**config.mk**
```make
export PLATFORM = ihp-sg13g2
export DESIGN_NAME = cdb_arbiter_flat
export DESIGN_NICKNAME = d
export VERILOG_FILES = /design/src/rtl/cdb_arbiter_if.sv /design/src/rtl/cdb_arbiter.sv /design/src/flat_wrapper.sv
export SDC_FILE = /design/constraint.sdc
export NUM_CORES = 1
export LEC_CHECK = 0
export BUFFER_PORTS_ARGS = -buffer_cell sg13g2_buf_2
export CORE_MARGIN = 24
export CORE_UTILIZATION = 52
export CTS_BUF_LIST = sg13g2_buf_4 sg13g2_buf_8
export DETAILED_ROUTE_END_ITERATION = 7
export GPL_ROUTABILITY_DRIVEN = 0
export GPL_TIMING_DRIVEN = 0
export HOLD_SLACK_MARGIN = 0.15
export PLACE_DENSITY = 0.71
export SLEW_MARGIN = 10
export SYNTH_ARGS = -nofsm -noshare
export SYNTH_HDL_FRONTEND = slang
export SYNTH_SLANG_ARGS = --single-unit
```
**constraint.sdc**
```tcl
create_clock -name clock -period 2.2 [get_ports clock]
set_input_delay 0.44 -clock clock [delete_from_list [all_inputs] [get_ports clock]]
set_output_delay 0.44 -clock clock [all_outputs]
set_load 0.01 [all_outputs]
```
**src/rtl/cdb_arbiter_if.sv**
```systemverilog
// cdb_arbiter_if: groups the completion-side handshake and the CDB broadcast
// bus of cdb_arbiter.
//
// Handshake: comp_valid[i]/comp_ready[i] form a valid/ready pair per source.
// A transfer happens on a rising clock edge where both are high. comp_ready
// depends only on buffer occupancy. A producer that sees valid without ready
// must hold valid, tag and data stable until the transfer happens. The CDB
// side has no ready: cdb_valid is a one-cycle broadcast that consumers must
// take when it appears.
//
// Signals:
//   comp_valid/comp_tag/comp_data  producer -> arbiter, per-source packed
//   comp_ready                     arbiter -> producer, per source
//   cdb_valid/cdb_tag/cdb_data     broadcast result
//   cdb_src                        winning source index
//   rs_free                        one-hot RS entry release pulse
//   dbg_rr_ptr                     round-robin pointer, observation only
interface cdb_arbiter_if #(
  parameter int NUM_SRC = 5,
  parameter int TAG_W   = 6,
  parameter int DATA_W  = 32
);
  localparam int SRC_W = (NUM_SRC > 1) ? $clog2(NUM_SRC) : 1;

  logic [NUM_SRC-1:0]        comp_valid;
  logic [NUM_SRC*TAG_W-1:0]  comp_tag;
  logic [NUM_SRC*DATA_W-1:0] comp_data;
  logic [NUM_SRC-1:0]        comp_ready;
  logic                      cdb_valid;
  logic [TAG_W-1:0]          cdb_tag;
  logic [DATA_W-1:0]         cdb_data;
  logic [SRC_W-1:0]          cdb_src;
  logic [NUM_SRC-1:0]        rs_free;
  logic [SRC_W-1:0]          dbg_rr_ptr;

  modport master (
    output comp_valid, comp_tag, comp_data,
    input  comp_ready, cdb_valid, cdb_tag, cdb_data, cdb_src, rs_free, dbg_rr_ptr
  );

  modport slave (
    input  comp_valid, comp_tag, comp_data,
    output comp_ready, cdb_valid, cdb_tag, cdb_data, cdb_src, rs_free, dbg_rr_ptr
  );
endinterface

```
**src/rtl/cdb_arbiter.sv**
```systemverilog
// cdb_arbiter: buffers completed results from NUM_SRC functional-unit slots in
// per-source FIFOs and broadcasts at most one per cycle on the common data
// bus, chosen round-robin. Each broadcast also pulses the one-hot rs_free
// vector for the reservation-station entry that matches the source.
//
// Ports:
//   clock  rising-edge clock
//   reset  synchronous active-high reset; clears FIFOs, pointer and outputs
//   flush  synchronous squash; empties FIFOs, drops enqueues, rr_ptr -> 0
//   bus    cdb_arbiter_if.slave (completion handshake + CDB outputs)
module cdb_arbiter #(
  parameter int NUM_SRC = 5,
  parameter int DEPTH   = 2,
  parameter int TAG_W   = 6,
  parameter int DATA_W  = 32
) (
  input  logic          clock,
  input  logic          reset,
  input  logic          flush,
  cdb_arbiter_if.slave  bus
);
  localparam int SRC_W = (NUM_SRC > 1) ? $clog2(NUM_SRC) : 1;
  localparam int PTR_W = (DEPTH > 1) ? $clog2(DEPTH) : 1;
  localparam int CNT_W = $clog2(DEPTH + 1);
  localparam int ENT_W = TAG_W + DATA_W;

  logic [ENT_W-1:0]   mem    [NUM_SRC][DEPTH];
  logic [PTR_W-1:0]   rd_ptr [NUM_SRC];
  logic [PTR_W-1:0]   wr_ptr [NUM_SRC];
  logic [CNT_W-1:0]   count  [NUM_SRC];
  logic [SRC_W-1:0]   rr_ptr;

  logic [NUM_SRC-1:0] not_empty;
  logic [NUM_SRC-1:0] ready;
  logic [NUM_SRC-1:0] push;
  logic [NUM_SRC-1:0] pop;
  logic               grant_valid;
  logic [SRC_W-1:0]   grant_idx;
  logic [ENT_W-1:0]   head;

  logic               cdb_valid_q;
  logic [TAG_W-1:0]   cdb_tag_q;
  logic [DATA_W-1:0]  cdb_data_q;
  logic [SRC_W-1:0]   cdb_src_q;
  logic [NUM_SRC-1:0] rs_free_q;

  // Explicit wrap keeps DEPTH=1 (single-bit pointer stuck at 0) correct.
  function automatic logic [PTR_W-1:0] next_ptr(input logic [PTR_W-1:0] p);
    return (p == PTR_W'(DEPTH - 1)) ? '0 : p + 1'b1;
  endfunction

  // Ready uses the pre-pop count, so a full FIFO refuses even while popping.
  always_comb begin
    not_empty = '0;
    ready     = '0;
    push      = '0;
    for (int i = 0; i < NUM_SRC; i++) begin
      not_empty[i] = (count[i] != '0);
      ready[i]     = (count[i] < CNT_W'(DEPTH));
      push[i]      = bus.comp_valid[i] && ready[i];
    end
  end

  // Round robin as two passes: sources at/after rr_ptr first, then the
  // sources below it (the wrapped part of the scan).
  always_comb begin
    grant_valid = 1'b0;
    grant_idx   = '0;
    for (int i = 0; i < NUM_SRC; i++) begin
      if (!grant_valid && (SRC_W'(i) >= rr_ptr) && not_empty[i]) begin
        grant_valid = 1'b1;
        grant_idx   = SRC_W'(i);
      end
    end
    for (int i = 0; i < NUM_SRC; i++) begin
      if (!grant_valid && (SRC_W'(i) < rr_ptr) && not_empty[i]) begin
        grant_valid = 1'b1;
        grant_idx   = SRC_W'(i);
      end
    end
  end

  always_comb begin
    pop  = grant_valid ? (NUM_SRC'(1) << grant_idx) : '0;
    head = mem[grant_idx][rd_ptr[grant_idx]];
  end

  // Per-source FIFO state. Flush discards pending pops and pushes alike.
  always_ff @(posedge clock) begin
    for (int i = 0; i < NUM_SRC; i++) begin
      if (reset || flush) begin
        rd_ptr[i] <= '0;
        wr_ptr[i] <= '0;
        count[i]  <= '0;
      end else begin
        if (push[i]) begin
          mem[i][wr_ptr[i]] <= {bus.comp_tag[i*TAG_W +: TAG_W],
                                bus.comp_data[i*DATA_W +: DATA_W]};
          wr_ptr[i] <= next_ptr(wr_ptr[i]);
        end
        if (pop[i]) begin
          rd_ptr[i] <= next_ptr(rd_ptr[i]);
        end
        case ({push[i], pop[i]})
          2'b10:   count[i] <= count[i] + CNT_W'(1);
          2'b01:   count[i] <= count[i] - CNT_W'(1);
          default: count[i] <= count[i];
        endcase
      end
    end
  end

  // Registered broadcast. Tag/data/src hold on idle and flush cycles.
  always_ff @(posedge clock) begin
    if (reset) begin
      cdb_valid_q <= 1'b0;
      cdb_tag_q   <= '0;
      cdb_data_q  <= '0;
      cdb_src_q   <= '0;
      rs_free_q   <= '0;
      rr_ptr      <= '0;
    end else if (flush) begin
      cdb_valid_q <= 1'b0;
      rs_free_q   <= '0;
      rr_ptr      <= '0;
    end else if (grant_valid) begin
      cdb_valid_q <= 1'b1;
      cdb_tag_q   <= head[ENT_W-1:DATA_W];
      cdb_data_q  <= head[DATA_W-1:0];
      cdb_src_q   <= grant_idx;
      rs_free_q   <= pop;
      rr_ptr      <= (grant_idx == SRC_W'(NUM_SRC - 1)) ? '0 : grant_idx + 1'b1;
    end else begin
      cdb_valid_q <= 1'b0;
      rs_free_q   <= '0;
    end
  end

  assign bus.comp_ready = ready;
  assign bus.cdb_valid  = cdb_valid_q;
  assign bus.cdb_tag    = cdb_tag_q;
  assign bus.cdb_data   = cdb_data_q;
  assign bus.cdb_src    = cdb_src_q;
  assign bus.rs_free    = rs_free_q;
  assign bus.dbg_rr_ptr = rr_ptr;

  for (genvar g = 0; g < NUM_SRC; g++) begin : g_fifo_chk
    a_no_overflow: assert property (@(posedge clock) disable iff (reset)
      !(push[g] && (count[g] == CNT_W'(DEPTH))));
    a_no_underflow: assert property (@(posedge clock) disable iff (reset)
      !(pop[g] && !not_empty[g]));
    a_count_range: assert property (@(posedge clock) disable iff (reset)
      count[g] <= CNT_W'(DEPTH));
  end

  a_free_onehot: assert property (@(posedge clock) disable iff (reset)
    $onehot0(rs_free_q));
endmodule

```
**src/flat_wrapper.sv**
```systemverilog
// flat-port wrapper written by rule: the top's interface ports become plain ports
module cdb_arbiter_flat 
#(
  parameter int NUM_SRC = 5,
  parameter int DEPTH   = 2,
  parameter int TAG_W   = 6,
  parameter int DATA_W  = 32
)
  (clock, reset, flush, bus_comp_valid, bus_comp_tag, bus_comp_data, bus_comp_ready, bus_cdb_valid, bus_cdb_tag, bus_cdb_data, bus_cdb_src, bus_rs_free, bus_dbg_rr_ptr);
  cdb_arbiter_if #(.NUM_SRC(NUM_SRC), .TAG_W(TAG_W), .DATA_W(DATA_W)) bus_i ();
  input  logic clock;
  input  logic reset;
  input  logic flush;
  input wire logic [$bits(bus_i.comp_valid)-1:0] bus_comp_valid;
  input wire logic [$bits(bus_i.comp_tag)-1:0] bus_comp_tag;
  input wire logic [$bits(bus_i.comp_data)-1:0] bus_comp_data;
  output wire logic [$bits(bus_i.comp_ready)-1:0] bus_comp_ready;
  output wire logic [$bits(bus_i.cdb_valid)-1:0] bus_cdb_valid;
  output wire logic [$bits(bus_i.cdb_tag)-1:0] bus_cdb_tag;
  output wire logic [$bits(bus_i.cdb_data)-1:0] bus_cdb_data;
  output wire logic [$bits(bus_i.cdb_src)-1:0] bus_cdb_src;
  output wire logic [$bits(bus_i.rs_free)-1:0] bus_rs_free;
  output wire logic [$bits(bus_i.dbg_rr_ptr)-1:0] bus_dbg_rr_ptr;
  assign bus_i.comp_valid = bus_comp_valid;
  assign bus_i.comp_tag = bus_comp_tag;
  assign bus_i.comp_data = bus_comp_data;
  assign bus_comp_ready = bus_i.comp_ready;
  assign bus_cdb_valid = bus_i.cdb_valid;
  assign bus_cdb_tag = bus_i.cdb_tag;
  assign bus_cdb_data = bus_i.cdb_data;
  assign bus_cdb_src = bus_i.cdb_src;
  assign bus_rs_free = bus_i.rs_free;
  assign bus_dbg_rr_ptr = bus_i.dbg_rr_ptr;
  cdb_arbiter #(.NUM_SRC(NUM_SRC), .DEPTH(DEPTH), .TAG_W(TAG_W), .DATA_W(DATA_W)) u_core (.clock(clock), .reset(reset), .flush(flush), .bus(bus_i));
endmodule
```
==> flow_summary.ini, run 1 <==
[cts]
cts_max_path_buffers = 3
clock_latency_ns = 0.35
cts_buffers = 74
cts.sinks = 450
ctsHoldBuffers = 0
cts_tree = done
htree_levels = 4
root_buffer = buf_8
clkTransAtPathRegs_ns = 0.03

[timing]
drv_fanout = 1
setup_viol = 0
slew_viol_final = 0
finalHoldViolCount = 0
fin_crit_sh_pct = 98.9
worst_slew_pin_slew_ns = 0.412
slew_headroom_pct = 83.6
fin_setup_tns_ns = 0
rsz0062_at_grt = true
period_needed_ns = 2.18
fmax_ghz = 0.459
fin_skew_ns = 0.0120
timing.final.ws_setup_ns = 0.0237

[floorplanning]
initial_core_util_pct = 52.8
die_w_um = 320
tapCellCount = 0
core_area_um2 = 73000
pin_count = 253
rows = 71
dieArea_um2 = 103000
die_h_um = 320

[worst_setup_path]
r2r-start = u_core.bus.dbg_rr_ptr[0]$_SDFFE_PP0P_
end_kind = flop
worst_setup_path_start_kind = input pin
cp.required_ns = 2.43
path_cells = buf_1, or2_1, buf_1, nor4_1, buf_1, buf_1, buf_1, buf_1, mux2_1
cp_slowest_stage_delay_ns = 0.36
cp_max_fo = 8
critPathKind = input pin to flop
cp_data_arrival_time_ns = 2.40
rrSetupSlack_ns = 0.04
reg2reg_depth = 15
path_common_cell = buf_1
cp_slowest_cell = buf_1
rr_endpoint = u_core.bus.cdb_data[7]$_SDFFE_PP0P_

[yosys]
seq_area_frac_synth_pct = 57.2
ys.flop_type = dfrbpq_1
synth_simple_gate_area_share_pct = 11.3
syn_inst = 1740
synth_top_cell_by_area = dfrbpq_1
synth_compound_area_share_pct = 5.45
synth_warnings = 7
synth_comb_area_leader = multiplexers
ys_top_cells_by_count = mux2_1 (456), dfrbpq_1 (450), nand2_1 (128)
synth_top_cell_area_share_pct = 57.2
muxShareOfSynthArea_pct = 21.5
avgSynthCellArea_um2 = 22.2
ys_seq_elements = 450
synth.most_common_cell = mux2_1
synth.distinct_cells = 32
syn_area_um2 = 38600
synth_area_leaders = dfrbpq_1 (57%), mux2_1 (21%), a221oi_1 (4.5%), nand2_1 (2.4%), buf_1 (2.3%)
synthXorXnorAreaFrac_pct = 0.677

[power]
total_power_mw = 23.4
ir_worst_vdd_mv = 9.83
leakagePower_nw = 1900
p_per_area_nw_per_um2 = 491

[route]
drc = 0
antenna_left = 0
vias = 16900
drt_iter0_drc = 1307
vias_per_cell = 6.37
wl_per_cell_um = 39.9
dr.pass1.iters = 5
routed_wl_um = 106000

[grt]
antenna_found_initial = 0
overflow = 0
grt-busiest-layer = Metal2
grt_pass1_wl_um = 149000
grt_pass1_vias = 17300
use_metal3_pct = 21.8
grt_usage_pct = 13.2
metal4_usage_pct = 1.42
grt_max_degree = 17
grt_use_metal2_pct = 30.6

[worst_hold_path]
holdPathStages = 3
hp-start = bus_comp_valid[4]
holdPathEnd = u_core.count[4][1]$_SDFFCE_PN0P_
hold_path_class = input pin to flop

[outcome]
outcome = finished, violations left
violations = fanout limit

[layout]
synthToLayoutAreaGrowth_pct = 23.6
final_nets = 2853
utilization_pct = 65.3
antenna_cells = 0
drive_above_1_share_pct = 17.6

[place]
dp_slack_ns = -0.597
dp_hpwl_um = 84700
port_buffers = 250

[job]
cap_violations = 0
==> flip-flops by register name, indices dropped and copies added (netlist names) <==
name / flops
u_core.bus.dbg_rr_ptr: 3
u_core.count: 10
u_core.bus.rs_free: 5
u_core.bus.cdb_src: 3
u_core.wr_ptr: 5
u_core.bus.cdb_tag: 6
u_core.mem: 380
u_core.rd_ptr: 5
u_core.bus.cdb_valid: 1
u_core.bus.cdb_data: 32
==> cell families after synthesis <==
| group | after synthesis |
|---|---|
| xor+xnor | 18 |
| mux | 456 |
| other cells | 1 |
| flops | 450 |
| buf+inv | 180 |
| simple gates | 479 |
| compound gates | 156 |
==> critical path: cells and delay by family <==
kind	cells	cell delay (ns)
muxes	1	0.25
buffers and inverters	6	1.44
and+or+nand+nor	2	0.29
==> final cells by class <==
| type | count | area (um2) |
|---|---|---|
| clock inverter | 1 | 18.1 |
| sequential | 450 | 22000 |
| buffer | 160 | 1540 |
| timing repair buffer | 395 | 3780 |
| multi-input combinational | 1109 | 15000 |
| tie | 450 | 3270 |
| inverter | 15 | 81.6 |
| fill | 3484 | 25400 |
| clock buffer | 81 | 1910 |
==> per-layer routing <==
| layer | wire length [um] | up-vias |
|---|---|---|
| Metal2 | 51000 | 7980 |
| Metal1 | - | 8129 |
| Metal4 | 6620 | 31 |
| Metal5 | 417 | - |
| Metal3 | 48200 | 799 |
==> power breakdown <==
| part | switching [mW] | internal, mW |
|---|---|---|
| logic | 2.39 | 2.15 |
| registers | 0.687 | 13.3 |
| clock network | 2.17 | 2.72 |
| total | 5.24 | 18.2 |
==> worst max path at each step <==
stage	start	depth (start not counted)	slack [ns]	to
detailed placement	flush	11	-0.60	u_core.mem[4][56]$_DFFE_PP_
finish	reset	9	0.02	u_core.mem[3][61]$_DFFE_PP_
global placement	flush	8	-0.25	u_core.mem[4][70]$_DFFE_PP_
global route	u_core.bus.dbg_rr_ptr[0]$_SDFFE_PP0P_	15	-0.03	u_core.bus.cdb_data[7]$_SDFFE_PP0P_
CTS	u_core.count[0][0]$_DFFE_PP_	13	0.0004	u_core.bus.cdb_tag[1]$_SDFFE_PP0P_
floorplan	u_core.bus.dbg_rr_ptr[0]$_SDFFE_PP0P_	13	0.39	u_core.bus.cdb_data[10]$_SDFFE_PP0P_
==> cells in the final DEF (no fill, tap or decap), drive strengths merged <==
master	count
a22oi	2
nor4	2
and2	45
or4	2
nor2	76
or2	7
nand2	129
mux2	456
and3	3
xnor2	17
o21ai	14
nor3	7
a21o	5
buf	636
or3	1
xor2	1
a221oi	119
nand4	76
and4	38
nand3	88
tiehi	450
a21oi	16
inv	16
dfrbpq	450
nor2b	5
==> stage by stage <==
stage	instance area (um2)	hold WS (ns)	cells
floorplan	41800	0.284	2189
global placement	44100	0.293	2439
detailed placement	45000	0.308	2566
CTS	47300	0.246	2655
global route	47700	0.235	2661
finish	47700	0.282	2661
==> timing repair <==
item,4_1_cts,5_1_grt
pin swaps,10,14
hold endpoints to repair,0,0
gates resized for setup,68,70
setup buffers,9,9
setup endpoints to repair,89,129
Note: power is estimated with default switching activity, not from simulation.
==> run 2: changes to the inputs <==
--- a/config.mk
+++ b/config.mk
@@ -5,6 +5,7 @@
 export SDC_FILE = /design/constraint.sdc
 export NUM_CORES = 1
 export LEC_CHECK = 0
+export ABC_AREA = 0
 export BUFFER_PORTS_ARGS = -buffer_cell sg13g2_buf_2
 export CORE_MARGIN = 24
 export CORE_UTILIZATION = 52
@@ -13,7 +14,7 @@
 export GPL_ROUTABILITY_DRIVEN = 0
 export GPL_TIMING_DRIVEN = 0
 export HOLD_SLACK_MARGIN = 0.15
-export PLACE_DENSITY = 0.71
+export PLACE_DENSITY = 0.74
 export SLEW_MARGIN = 10
 export SYNTH_ARGS = -nofsm -noshare
 export SYNTH_HDL_FRONTEND = slang
==> run 2 against run 1 <==
Against the previous run: register-to-register slack improved by 0.04 ns; first-iteration DRC count shrank 1.8%; power about the same; sequential share of layout area down 0.17 points; the flow still finishes with violations (fanout limit); core utilization increased by 0.25 points; routed wire length is 0.44% lower; clock skew increased by 0.00074 ns; worst hold slack improved by 0.0041 ns; worst setup slack improved by 0.0076 ns; critical path type unchanged; flip-flop and latch count stayed put; non-clock buffer count rose by 11; clock power decreased by 0.8%.
==> flow_summary.ini, run 2 (synthesis gave the netlist of run 1 again) <==
[route]
vias = 16800
dr.pass1.iters = 5
antenna_left = 0
drc = 0
dr_wl_metal4_um = 7140
vias_per_cell = 6.28
drt_iter0_drc = 1283
wl_per_cell_um = 39.6
wl_metal2_um = 49500
metal3_length_um = 48300
routed_wl_um = 106000

[cts]
clock_latency_ns = 0.35
cts_max_path_buffers = 3
cts_buffers = 74
htree_levels = 4
cts_tree = done
root_buffer = buf_8
cts.sinks = 450
clkTransAtPathRegs_ns = 0.03

[worst_setup_path]
critPathKind = input pin to flop
worst_setup_path_start_kind = input pin
end_kind = flop
cp_max_fo = 8
cp_data_arrival_time_ns = 2.39
cp.required_ns = 2.43

[grt]
use_metal3_pct = 22.0
grt_use_metal2_pct = 29.5
grt_pass1_vias = 17500
grt-busiest-layer = Metal2
overflow = 0
antenna_found_initial = 0
grt_pass1_wl_um = 148000
grt_max_degree = 17
grt_usage_pct = 13.1
metal4_usage_pct = 1.59

[timing]
fin_crit_sh_pct = 98.6
finalHoldViolCount = 0
hold_ws_ns = 0.286
fmax_ghz = 0.461
slew_headroom_pct = 83.6
slew_viol_final = 0
worst_slew_pin_slew_ns = 0.410
fin_skew_ns = 0.0128
setup_viol = 0
period_needed_ns = 2.17
rsz0062_at_grt = true
drv_fanout = 1

[floorplanning]
rows = 71
die_h_um = 320
core_area_um2 = 73000
die_w_um = 320
tapCellCount = 0
pin_count = 253
initial_core_util_pct = 52.8
dieArea_um2 = 103000

[place]
dp_hpwl_um = 84300
post-place-cells = 2566
port_buffers = 250

[layout]
final_cell_mix = mux2_1 (456), tiehi (450), dfrbpq_1 (448)
final_nets = 2864
regArea_um2 = 22000
largest_reg_flops = 380
layout.cells.non_filler = 2672
layout_commonest_cell = mux2_1
synthToLayoutAreaGrowth_pct = 24.0
antenna_cells = 0
multi_input_area_um2 = 15000
nFillCells = 3417
drive_above_1_share_pct = 17.2

[worst_hold_path]
hold_path_class = input pin to flop

[job]
cap_violations = 0

[outcome]
violations = fanout limit
outcome = finished, violations left

[power]
ir_worst_vdd_mv = 6.65
p_per_area_nw_per_um2 = 490
leakagePower_nw = 1900
==> run 2: power breakdown <==
part | internal, mW | total [mW] | switching [mW]
clock | 2.72 | 4.85 | 2.14
combinational | 2.20 | 4.59 | 2.39
sequential | 13.3 | 14.0 | 0.684
total | 18.2 | 23.4 | 5.21
==> run 2: per-stage QoR <==
| step | worst slack [ns] | setup TNS, ns | util, % | power [mW] | area (um2) |
|---|---|---|---|---|---|
| 2_1_floorplan | 0.389 | 0 | - | 16.5 | 41800 |
| 3_3_place_gp | -0.143 | -3.98 | 60.4 | 17.8 | 44100 |
| 3_5_place_dp | -0.543 | -56.22 | 61.6 | 18.3 | 45000 |
| 4_1_cts | 0.00130 | 0 | 64.7 | 23.1 | 47200 |
| 5_1_grt | -0.0275 | -0.237 | 65.5 | 24.2 | 47800 |
| 6_report | 0.0313 | 0 | 65.5 | 23.4 | 47800 |
==> run 2: final timing paths <==
path / start / to / slack (ns) / cells after the start
hold reg to reg: u_core.mem[4][39]$_DFFE_PP_ / u_core.mem[4][39]$_DFFE_PP_ / 0.32 / 1
setup reg to reg: u_core.count[2][1]$_DFFE_PP_ / u_core.bus.cdb_data[7]$_SDFFE_PP0P_ / 0.08 / 12
setup / recovery: reset / u_core.mem[3][55]$_DFFE_PP_ / 0.03 / 9
hold / removal: bus_comp_valid[4] / u_core.count[4][1]$_SDFFCE_PN0P_ / 0.29 / 3
==> run 2: critical path, cell delays in order <==
cell	delay, ns
buf_1	0.11
or2_1	0.13
buf_1	0.12
nor4_1	0.17
buf_1	0.23
buf_1	0.34
buf_1	0.25
buf_1	0.36
mux2_1	0.24
==> run 2: final cells by class <==
class                      count  share of cell area (%)
buffer                       157                    3.24
clock buffer                  81                    3.99
clock inverter                 1                  0.0379
inverter                      15                   0.174
multi-input combinational   1109                    31.4
sequential                   450                    46.1
tie                          450                    6.83
timing repair buffer         409                    8.26
==> run 2: per-layer routing <==
metal,up-vias,part of all wire [%]
Metal4,60,6.8
Metal1,8142,-
Metal3,795,46
Metal5,-,0.69
Metal2,7771,47
==> run 2: what timing repair did <==
item | CTS | global route
setup endpoints to repair | 80 | 93
resized for setup | 65 | 72
endpoints found under the hold margin | 0 | 0
setup buffers | 9 | 23
pin swaps | 9 | 26
hold buffers | 0 | 0
==> run 3: changes to the inputs <==
==> constraint.sdc (replaced) <==
create_clock -name clock -period 2.2 [get_ports clock]
set_input_delay 0.66 -clock clock [delete_from_list [all_inputs] [get_ports clock]]
set_output_delay 0.66 -clock clock [all_outputs]
set_load 0.01 [all_outputs]
==> run 3 against run 2 <==
Against the previous run: the run still ends with fanout limit unresolved; critical path depth is 1 higher; power about the same; first-iteration DRC count down 1.2%; sequential share of layout area is essentially flat; clock skew hardly changed; fmax is 0.95% higher; die area unchanged; worst setup slack better by 0.020 ns; combinational power about the same; core utilization rose by 0.052 points; global-route usage is essentially flat; via count is 0.50% higher; critical path type unchanged.
==> flow_summary.ini, run 3 (synthesis gave the netlist of run 1 again) <==
[cts]
cts_max_path_buffers = 3
cts_tree = done
clock_latency_ns = 0.35
cts_buffers = 74
ctsHoldBuffers = 0
htree_levels = 4
clkTransAtPathRegs_ns = 0.03
root_buffer = buf_8
cts.sinks = 450

[worst_hold_path]
hold_path_class = flop to flop

[timing]
fmax_ghz = 0.465
fin_crit_sh_pct = 97.6
period_needed_ns = 2.15
rsz0062_at_grt = true
setup_viol = 0
drv_fanout = 1
fin_skew_ns = 0.0128
slew_viol_final = 0
worst_slew_pin_slew_ns = 0.437
finalHoldViolCount = 0
slew_headroom_pct = 82.6
hold_ws_ns = 0.317

[route]
drc = 0
routed_wl_um = 106000
drt_iter0_drc = 1267
antenna_left = 0
wl_per_cell_um = 39.7
vias = 16900
vias_per_cell = 6.31
dr.pass1.iters = 5

[floorplanning]
initial_core_util_pct = 52.8
dieArea_um2 = 103000
rows = 71
die_h_um = 320
core_area_um2 = 73000
die_w_um = 320
pin_count = 253
tapCellCount = 0

[job]
cap_violations = 0

[power]
p_int_mw = 18.2
leakagePower_nw = 1900
power_frac_seq_pct = 59.7
ir_worst_vdd_mv = 8.64
swShare_pct = 22.3
power_frac_comb_pct = 19.6
clockPowerShare_pct = 20.7
p_per_area_nw_per_um2 = 489
p_sw_mw = 5.22

[worst_setup_path]
worst_setup_path_start_kind = input pin
cp_data_arrival_time_ns = 2.37
cp_max_fo = 8
critPathKind = input pin to flop
end_kind = flop
cp.required_ns = 2.42

[grt]
grt_max_degree = 17
grt_pass1_vias = 17500
grt_usage_pct = 13.2
grt-busiest-layer = Metal2
antenna_found_initial = 0
grt_use_metal2_pct = 29.7
grt_pass1_wl_um = 148000
overflow = 0
use_metal3_pct = 22.0
metal4_usage_pct = 1.54

[layout]
synthToLayoutAreaGrowth_pct = 24.1
drive_above_1_share_pct = 17.8
nFillCells = 3410
largest_reg_flops = 380
utilization_pct = 65.5
antenna_cells = 0
final_nets = 2861
multi_input_area_um2 = 15000
regArea_um2 = 22000
final_cell_mix = mux2_1 (456), tiehi (450), dfrbpq_1 (448)
layout_commonest_cell = mux2_1

[outcome]
violations = fanout limit
outcome = finished, violations left

[place]
dp_hpwl_um = 84300
port_buffers = 250
-- run 3: changes by cell type in the layout (fill, tap and decap cells not counted), sizes merged --
cell / previous run / this run
buf: 647 / 644
-- run 3: repair_timing --
action | CTS | global route
setup buffers | 16 | 16
pin swaps | 12 | 20
resized for setup | 85 | 79
setup endpoints to repair | 163 | 145
-- run 3: routing by layer --
metal | share of wire (%) | routed length [um]
Metal2 | 47 | 49800
Metal3 | 46 | 48600
Metal4 | 6.6 | 6990
Metal5 | 0.63 | 671
-- run 3: path summary, 6_finish.rpt --
kind	start	end	slack [ns]	cells past startpoint
hold / removal	u_core.mem[4][39]$_DFFE_PP_	u_core.mem[4][39]$_DFFE_PP_	0.32	1
setup / recovery	flush	u_core.mem[2][30]$_DFFE_PP_	0.05	10
hold reg to reg	u_core.mem[4][39]$_DFFE_PP_	u_core.mem[4][39]$_DFFE_PP_	0.32	1
setup reg to reg	u_core.count[4][1]$_SDFFCE_PN0P_	u_core.bus.cdb_data[7]$_SDFFE_PP0P_	0.07	13
-- run 3: final cells by class --
cell class                      instances  share of cell area (%)
Sequential cell                       450                    46.1
Multi-Input combinational cell       1109                    31.3
Timing Repair Buffer                  408                    8.45
Tie cell                              450                    6.82
Clock buffer                           81                    3.99
Buffer                                155                    3.13
Inverter                               15                   0.171
Clock inverter                          1                  0.0379
-- run 3: worst max-delay path, cell delays in order --
cell and delay [ns]:
buf_1 0.11, nor2_1 0.07, buf_1 0.11, nand3_1 0.06, buf_1 0.10, buf_1 0.17
buf_1 0.27, buf_1 0.22, buf_1 0.34, mux2_1 0.25
-- run 3: through the flow --
stage	TNS (ns)	instance area, um2	setup slack (ns)	std cells	power [mW]
detailed placement	-102.53	45000	-0.762	2566	18.3
CTS	0	47400	0.000556	2659	23.2
finish	0	47900	0.0517	2669	23.4
global placement	-38.54	44100	-0.363	2439	17.8
floorplan	0	41800	0.313	2189	16.5
global route	-0.0956	47900	-0.0154	2669	24.2
-- run 3: power by group through the flow --
stage | registers, mW | clock network (mW) | logic, mW
floorplan | 13.8 | 0 | 2.65
detailed placement | 14.1 | 0 | 4.21
finish | 14.0 | 4.86 | 4.59
global placement | 14.0 | 0 | 3.86
global route | 14.1 | 5.17 | 4.91
CTS | 14.0 | 4.84 | 4.35
